===== src/rtl/change_dispenser.sv =====
// Coin dispenser: pays out a change amount greedily as single-cycle pulses
// on co10/co5/co1 while tracking a finite inventory of each coin.
module change_dispenser #(
  parameter int W        = 6,
  parameter int INV_W    = 4,
  parameter int INIT_N1  = 15,
  parameter int INIT_N5  = 15,
  parameter int INIT_N10 = 15,
  parameter int GAP      = 1
) (
  input  logic             clk,
  input  logic             res,
  input  logic             start,
  input  logic [W-1:0]     amount,
  input  logic             refill,
  output logic             ready,
  output logic             co1,
  output logic             co5,
  output logic             co10,
  output logic             done,
  output logic             err,
  output logic [W-1:0]     remain,
  output logic [INV_W-1:0] n1,
  output logic [INV_W-1:0] n5,
  output logic [INV_W-1:0] n10
);

  typedef enum logic [2:0] {
    IDLE, SEL, PULSE, WAIT, DONE, ERR
  } state_t;

  localparam int CW = (GAP > 1) ? $clog2(GAP) : 1;
  localparam int GAP_M1 = (GAP > 0) ? GAP - 1 : 0;

  localparam logic [CW-1:0]    GAP_LD = CW'(GAP_M1);
  localparam logic [INV_W-1:0] I1     = INV_W'(INIT_N1);
  localparam logic [INV_W-1:0] I5     = INV_W'(INIT_N5);
  localparam logic [INV_W-1:0] I10    = INV_W'(INIT_N10);
  localparam logic [W-1:0]     ONE    = W'(1);
  localparam logic [W-1:0]     FIVE   = W'(5);
  localparam logic [W-1:0]     TEN    = W'(10);

  state_t state, state_nx;

  logic [CW-1:0]    cnt, cnt_nx;
  logic [W-1:0]     remain_nx;
  logic [INV_W-1:0] n1_nx, n5_nx, n10_nx;
  logic             co1_nx, co5_nx, co10_nx;
  logic             done_nx, err_nx;

  assign ready = (state == IDLE);

  always_ff @(posedge clk) begin
    if (res) begin
      state  <= IDLE;
      cnt    <= '0;
      remain <= '0;
      n1     <= I1;
      n5     <= I5;
      n10    <= I10;
      co1    <= 1'b0;
      co5    <= 1'b0;
      co10   <= 1'b0;
      done   <= 1'b0;
      err    <= 1'b0;
    end else begin
      state  <= state_nx;
      cnt    <= cnt_nx;
      remain <= remain_nx;
      n1     <= n1_nx;
      n5     <= n5_nx;
      n10    <= n10_nx;
      co1    <= co1_nx;
      co5    <= co5_nx;
      co10   <= co10_nx;
      done   <= done_nx;
      err    <= err_nx;
    end
  end

  // Coin and counter updates land on the edge entering PULSE.
  always_comb begin
    state_nx  = state;
    cnt_nx    = cnt;
    remain_nx = remain;
    n1_nx     = n1;
    n5_nx     = n5;
    n10_nx    = n10;
    co1_nx    = 1'b0;
    co5_nx    = 1'b0;
    co10_nx   = 1'b0;
    done_nx   = 1'b0;
    err_nx    = 1'b0;
    case (state)
      IDLE: begin
        if (refill) begin
          n1_nx  = I1;
          n5_nx  = I5;
          n10_nx = I10;
        end else if (start) begin
          remain_nx = amount;
          state_nx  = SEL;
        end
      end
      SEL: begin
        if (remain == '0) begin
          done_nx  = 1'b1;
          state_nx = DONE;
        end else if (remain >= TEN && n10 != '0) begin
          remain_nx = remain - TEN;
          n10_nx    = n10 - 1'b1;
          co10_nx   = 1'b1;
          state_nx  = PULSE;
        end else if (remain >= FIVE && n5 != '0) begin
          remain_nx = remain - FIVE;
          n5_nx     = n5 - 1'b1;
          co5_nx    = 1'b1;
          state_nx  = PULSE;
        end else if (n1 != '0) begin
          remain_nx = remain - ONE;
          n1_nx     = n1 - 1'b1;
          co1_nx    = 1'b1;
          state_nx  = PULSE;
        end else begin
          err_nx   = 1'b1;
          state_nx = ERR;
        end
      end
      PULSE: begin
        if (GAP > 0) begin
          cnt_nx   = GAP_LD;
          state_nx = WAIT;
        end else begin
          state_nx = SEL;
        end
      end
      WAIT: begin
        if (cnt == '0) state_nx = SEL;
        else cnt_nx = cnt - 1'b1;
      end
      DONE:    state_nx = IDLE;
      ERR:     state_nx = IDLE;
      default: state_nx = IDLE;
    endcase
  end

endmodule


===== config.mk =====
export PLATFORM = asap7
export DESIGN_NAME = change_dispenser
export DESIGN_NICKNAME = d
export VERILOG_FILES = /design/src/rtl/change_dispenser.sv
export SDC_FILE = /design/constraint.sdc
export NUM_CORES = 1
export LEC_CHECK = 0
export BUFFER_PORTS_ARGS = -buffer_cell BUFx3_ASAP7_75t_R
export CORE_MARGIN = 0.75
export CORE_UTILIZATION = 38
export CORNER = TC
export DETAILED_ROUTE_END_ITERATION = 7
export PLACE_DENSITY_LB_ADDON = 0.1
export SYNTH_ARGS = -nofsm -noshare
export SYNTH_HDL_FRONTEND = slang
export SYNTH_SLANG_ARGS = --single-unit

===== constraint.sdc =====
# times in ps, capacitances in fF
create_clock -name clk -period 640 [get_ports clk]
set_input_delay 0 -clock clk [delete_from_list [all_inputs] [get_ports clk]]
set_output_delay 0 -clock clk [all_outputs]
set_load 5 [all_outputs]

* Word-level counts from Yosys, hierarchy flattened
Cells that the tools add are included.
** Storage, ports and cells
- Flip-flop bits (word level) :: 27
- Output and inout port bits :: 24
** Operators by class
- Add/sub/neg operators :: 7
- Magnitude comparators :: 2
- Equality and inequality tests :: 14
- Muxes and demuxes :: 35
- Bitwise operators :: 1
- Reduce and logical (&&, ||, !) cells :: 18
** Operators with widths (count)
- two-way mux 4 bit :: 10
- two-way mux 6 bit :: 6
- one-hot mux 4 bit (2 select lines) :: 3
- two-way mux 3 bit :: 7
- inequality test 2 bit (second input constant) :: 10
- one-hot mux 3 bit (4 select lines) :: 1
- one-hot mux 6 bit (2 select lines) :: 1
- nonzero test 4 bit :: 3
- subtractor 4 x 1 -> 4 bit (second input constant) :: 3
- AND reduction 5 bit :: 2
- equality test 3 x 2 -> 1 bit (second input constant) :: 2
- greater-or-equal comparator 6 x 3 -> 1 bit (second input constant) :: 1
- greater-or-equal comparator 6 x 4 -> 1 bit (second input constant) :: 1
- logical NOT 6 bit :: 1
- two-way mux 1 bit :: 6
- AND reduction 6 bit :: 1
- subtractor 6 x 1 -> 6 bit (second input constant) :: 1
- subtractor 6 x 3 -> 6 bit (second input constant) :: 1
- subtractor 6 x 4 -> 6 bit (second input constant) :: 1
- OR reduction 5 bit :: 1
- inequality test 4 bit (second input constant) :: 1
- AND reduction 4 bit :: 1
- nonzero test 2 bit :: 2
- OR reduction 4 bit :: 1
- other kinds (9) :: 10

* Depth between registers and ports, before layout
- Depth in word-level cells :: 6
- Gate-level depth with buffers :: 8

* Worst setup path before layout
OpenSTA, ideal clock, no wires.
- Kind :: register to register
- Start :: register state[0]
- End :: register n10[2]
- Library setup time :: 21.5 ps
- Data arrival time :: 273.7 ps
- Data required time :: 618.5 ps
- Setup slack :: 344.8 ps
- Stages on the path, launching flop included :: 9
- Path buffers :: 2
- Period minus slack after synthesis :: 295.2 ps
- Cell sequence :: DFFHQNx1 AND3x1 BUFx3 AND2x2 AO21x1 BUFx3 AND4x1 XNOR2x2 NAND2x1
** On the way
- Longest elaborated chain between the ends :: 3
- Elaborated cells between the ends (all ways) :: 8
- Those cells by class :: eq/ne: 4; mux: 1; reduce/logical: 3
** RTL lines
- start, declared :: line 43 : state_t state, state_nx;
- start signal, assigned :: line 67 : state <= state_nx;
- logical NOT 3 bit *
- via ready :: line 16 : output logic ready,
- inequality test 2 bit (no line) or nonzero test 2 bit (tied branches)
- AND reduction 4 bit (no line)
- end signal, assigned :: line 72 : n10 <= n10_nx;
- end, declared :: line 25 : output logic [INV_W-1:0] n10
Mark *: on every way through the listed nets, which the timed path passes. The rest lies on a longest branch.
A chain may end at the register's enable or synchronous reset.

* Worst setup path after layout
- Start :: register state[0]
- End :: register n10[2]
** On the way
- Longest elaborated chain between the ends :: 3
- Elaborated cells between the ends (all ways) :: 8
- Those cells by class :: eq/ne: 4; mux: 1; reduce/logical: 3
** RTL lines
- equality test 3 x 1 -> 1 bit or logical NOT 3 bit (tied branches) :: line 94 : case (state)
- inequality test 2 bit (no line) or nonzero test 2 bit (tied branches)
- AND reduction 4 bit (no line)
Parallel ways exist; a longest one is shown, timed or not.

==> impl_metrics.tcl <==
set metrics [dict create \
    status "finished, final reports clean" \
    max_freq_ghz 3.01 \
    placedCellCount 281 \
    cp.required_ps 677 \
    hp-class "in -> reg" \
    portBuffers 33 \
    critPathArrivalTime_ps 370 \
    grt_overflow 0 \
    finalCriticalPeriod_ps 333 \
    fin_nets 255 \
    cts_tree "built" \
    totalPowerFinal_mw 0.175 \
    worstPathMaxFanout 11 \
    die_w_um 9.37 \
    p_leak_nw 26.3 \
    finalSetupTns_ps 0 \
    cts-htree-levels 1 \
    rr_worst_depth 6 \
    ys_seq_area_share_pct 32.2 \
    ys.flop_type "DFFHQNx1" \
    crit_path_end_kind "register" \
    rsz0062_at_grt "false" \
    dieArea_um2 87.9 \
    final_antenna_net_count 0 \
    grt_usage_pct 6.85 \
    drv_cap 0 \
    syn_avg_cell_area_um2 0.117 \
    clk_latency_ps 54 \
    synth_top_cell_area_share_pct 32.2 \
    tightest_slew_ps 162 \
    timing.rr.start "state[0]$_SDFFE_PP0P_" \
    start_kind "register" \
    synth-seq-cells 26 \
    wl_per_cell_um 1.55 \
    yosys.area.top_type "DFFHQNx1" \
    clk_path_buf_depth 2 \
    setup_viol 0 \
    synth_cells 201 \
    wl_um 466 \
    endpoint "n10[2]$_SDFFE_PP1P_" \
    worst_clock_skew_ps 7.02 \
    postCtsSetupRepairBufs 0 \
    viasPerCell 6.29 \
    synth_cell_types 32 \
    max-slew-margin-rel_pct 49.2 \
    async_reset_ff_share_pct 0 \
    clkSinkCount 26 \
    ff2ff_setup_slack_ps 307 \
    r2r-end "n10[2]$_SDFFE_PP1P_" \
    powerDensity_nw_per_um2 6110 \
    fill_cells 315 \
    ys_warn_count 1 \
    fin_crit_sh_pct 52.0 \
    row_count 28 \
    grt_max_degree 22 \
    drc 0 \
    hold_violations 0 \
    area_growth_pct 21.7 \
    dp_hpwl_um 347 \
    cts_buffers 3 \
    start_util_pct 39.8 \
    io_pins 34 \
    n_antenna_cell 0 \
    vias 1888 \
    slew_viol_final 0 \
    synth.net_count 211 \
    peakVddDrop_uv 1330 \
    crit_type "reg -> reg" \
    synth_area_leaders "DFFHQNx1 32%, AO21x1 8.2%, INVx1 5.9%" \
    initialDrtViolationCount 29 \
    drive_gt1_share_pct 35.2 \
    core_area_um2 59.2 \
    syn_area_um2 23.6 \
    gp_congestion 0.525 \
    dr.pass1.iters 3 \
    worstHoldPathCells 5 \
    stdcell_count 300 \
    grt_pass1_vias 1752 \
    grt_pass1_wl_um 782 \
    cts_root_buf "BUFx2" \
    clk_pin_slew_ps 50 \
    die_height_um 9.37 \
    worstSetupStartpoint "state[0]$_SDFFE_PP0P_" \
]
[cell families (layout without fill, tap and decap cells)]
| group | Yosys count | in the layout | share of synthesized area, % |
|---|---|---|---|
| compound gates | 61 | 61 | 28.0 |
| buf+inv | 41 | 84 | 9.53 |
| simple gates | 70 | 70 | 28.2 |
| xor+xnor | 3 | 3 | 2.04 |
| flops | 26 | 26 | 32.2 |
[routing by layer]
metal / track usage [%] / vias to the layer above / wire (um)
M1: - / 779 / -
M2: 16.2 / 1008 / 205
M3: 13.4 / 82 / 220
M4: 1.64 / 19 / 28
M5: 1.92 / 0 / 12
M6: 0 / 0 / 0
M7: 0 / - / 0
[cells in the mapped netlist (all sizes together) (3+ instances only)]
master	instances
AND2	15
AND3	12
AND4	6
AO21	25
AO32	6
AOI21	10
BUF	9
DFFHQN	26
INV	32
NAND2	12
NOR2	6
OA21	3
OA211	5
OAI21	7
OR3	10
OR4	3
[through the flow]
| stage | utilization [%] | worst slack (ps) | hold slack [ps] | area (um2) |
|---|---|---|---|---|
| finish | 48.4 | 307 | 0.440 | 28.7 |
| global route | 48.4 | 299 | 1.21 | 28.7 |
| CTS | 48.4 | 311 | 0.231 | 28.7 |
| detailed placement | 46.0 | 315 | 31.5 | 27.2 |
| global placement | 46.0 | 320 | 32.5 | 27.2 |
| floorplan | - | 345 | 12.7 | 23.6 |
[critical path: stages (launching register included)]
cell and delay (ps):
DFFHQNx1 74, INVx1 20, AND3x1 64, AO21x1 61, AND4x1 46, XNOR2x2 38, NAND2x1 10
[placed cells by master, fill, tap and decap left out]
| cell | instances |
|---|---|
| BUFx3 | 33 |
| INVx1 | 32 |
| DFFHQNx1 | 26 |
| AO21x1 | 22 |
| BUFx2 | 18 |
| AND2x2 | 14 |
| AND3x1 | 12 |
| NAND2x1 | 11 |
| OR3x1 | 10 |
| AOI21x1 | 10 |
| OAI21x1 | 7 |
| NOR2x1 | 6 |
| AO32x1 | 6 |
| OA211x2 | 5 |
| AND4x1 | 4 |
| AO21x2 | 3 |
| OR4x1 | 3 |
| OA21x2 | 3 |
| AND4x2 | 2 |
| NAND3x1 | 2 |
| XNOR2x2 | 2 |
| OR2x2 | 2 |
| AO221x1 | 2 |
| NAND2x2 | 1 |
| AND2x4 | 1 |
| AND5x1 | 1 |
| AO22x1 | 1 |
| AOI211x1 | 1 |
| NOR3x1 | 1 |
| XOR2x2 | 1 |
| AOI221x1 | 1 |
| BUFx4f | 1 |
[final cells by class]
| class | count | area [um2] | area share (%) |
|---|---|---|---|
| repair buffers | 48 | 3.98 | 13.9 |
| flip-flops and latches | 26 | 7.58 | 26.4 |
| well taps | 56 | 1.63 | 5.70 |
| multi-input cells | 134 | 13.7 | 47.9 |
| clock buffers | 4 | 0.335 | 1.17 |
| inverters | 32 | 1.40 | 4.88 |
[registers in the layout, indices dropped and copies added, names as in the netlist]
signal	count
co1	1
co10	1
co5	1
done	1
err	1
n1	4
n10	4
n5	4
remain	6
state	3
[worst min path at each step]
stage | from | endpoint
after global routing | refill | n5[3]$_SDFFE_PP1P_
final | refill | state[1]$_SDFFE_PP0P_
after global placement | amount[2] | remain[2]$_SDFFE_PP0P_
after detailed placement | amount[2] | remain[2]$_SDFFE_PP0P_
after floorplan | res | remain[0]$_SDFFE_PP0P_
after CTS | refill | n5[3]$_SDFFE_PP1P_
[report_power, final]
| group | switching, mW | leakage, nW | internal (mW) |
|---|---|---|---|
| registers | 0.00689 | 5.65 | 0.0547 |
| clock network | 0.0152 | 0.341 | 0.00772 |
| logic | 0.0523 | 20.3 | 0.0382 |
| total | 0.0744 | 26.3 | 0.101 |
[repair_timing]
item	CTS	global route
gates resized for setup	0	0
endpoints found under the hold margin	18	0
hold buffers	15	0
Note: power is estimated with default switching activity, not from simulation.
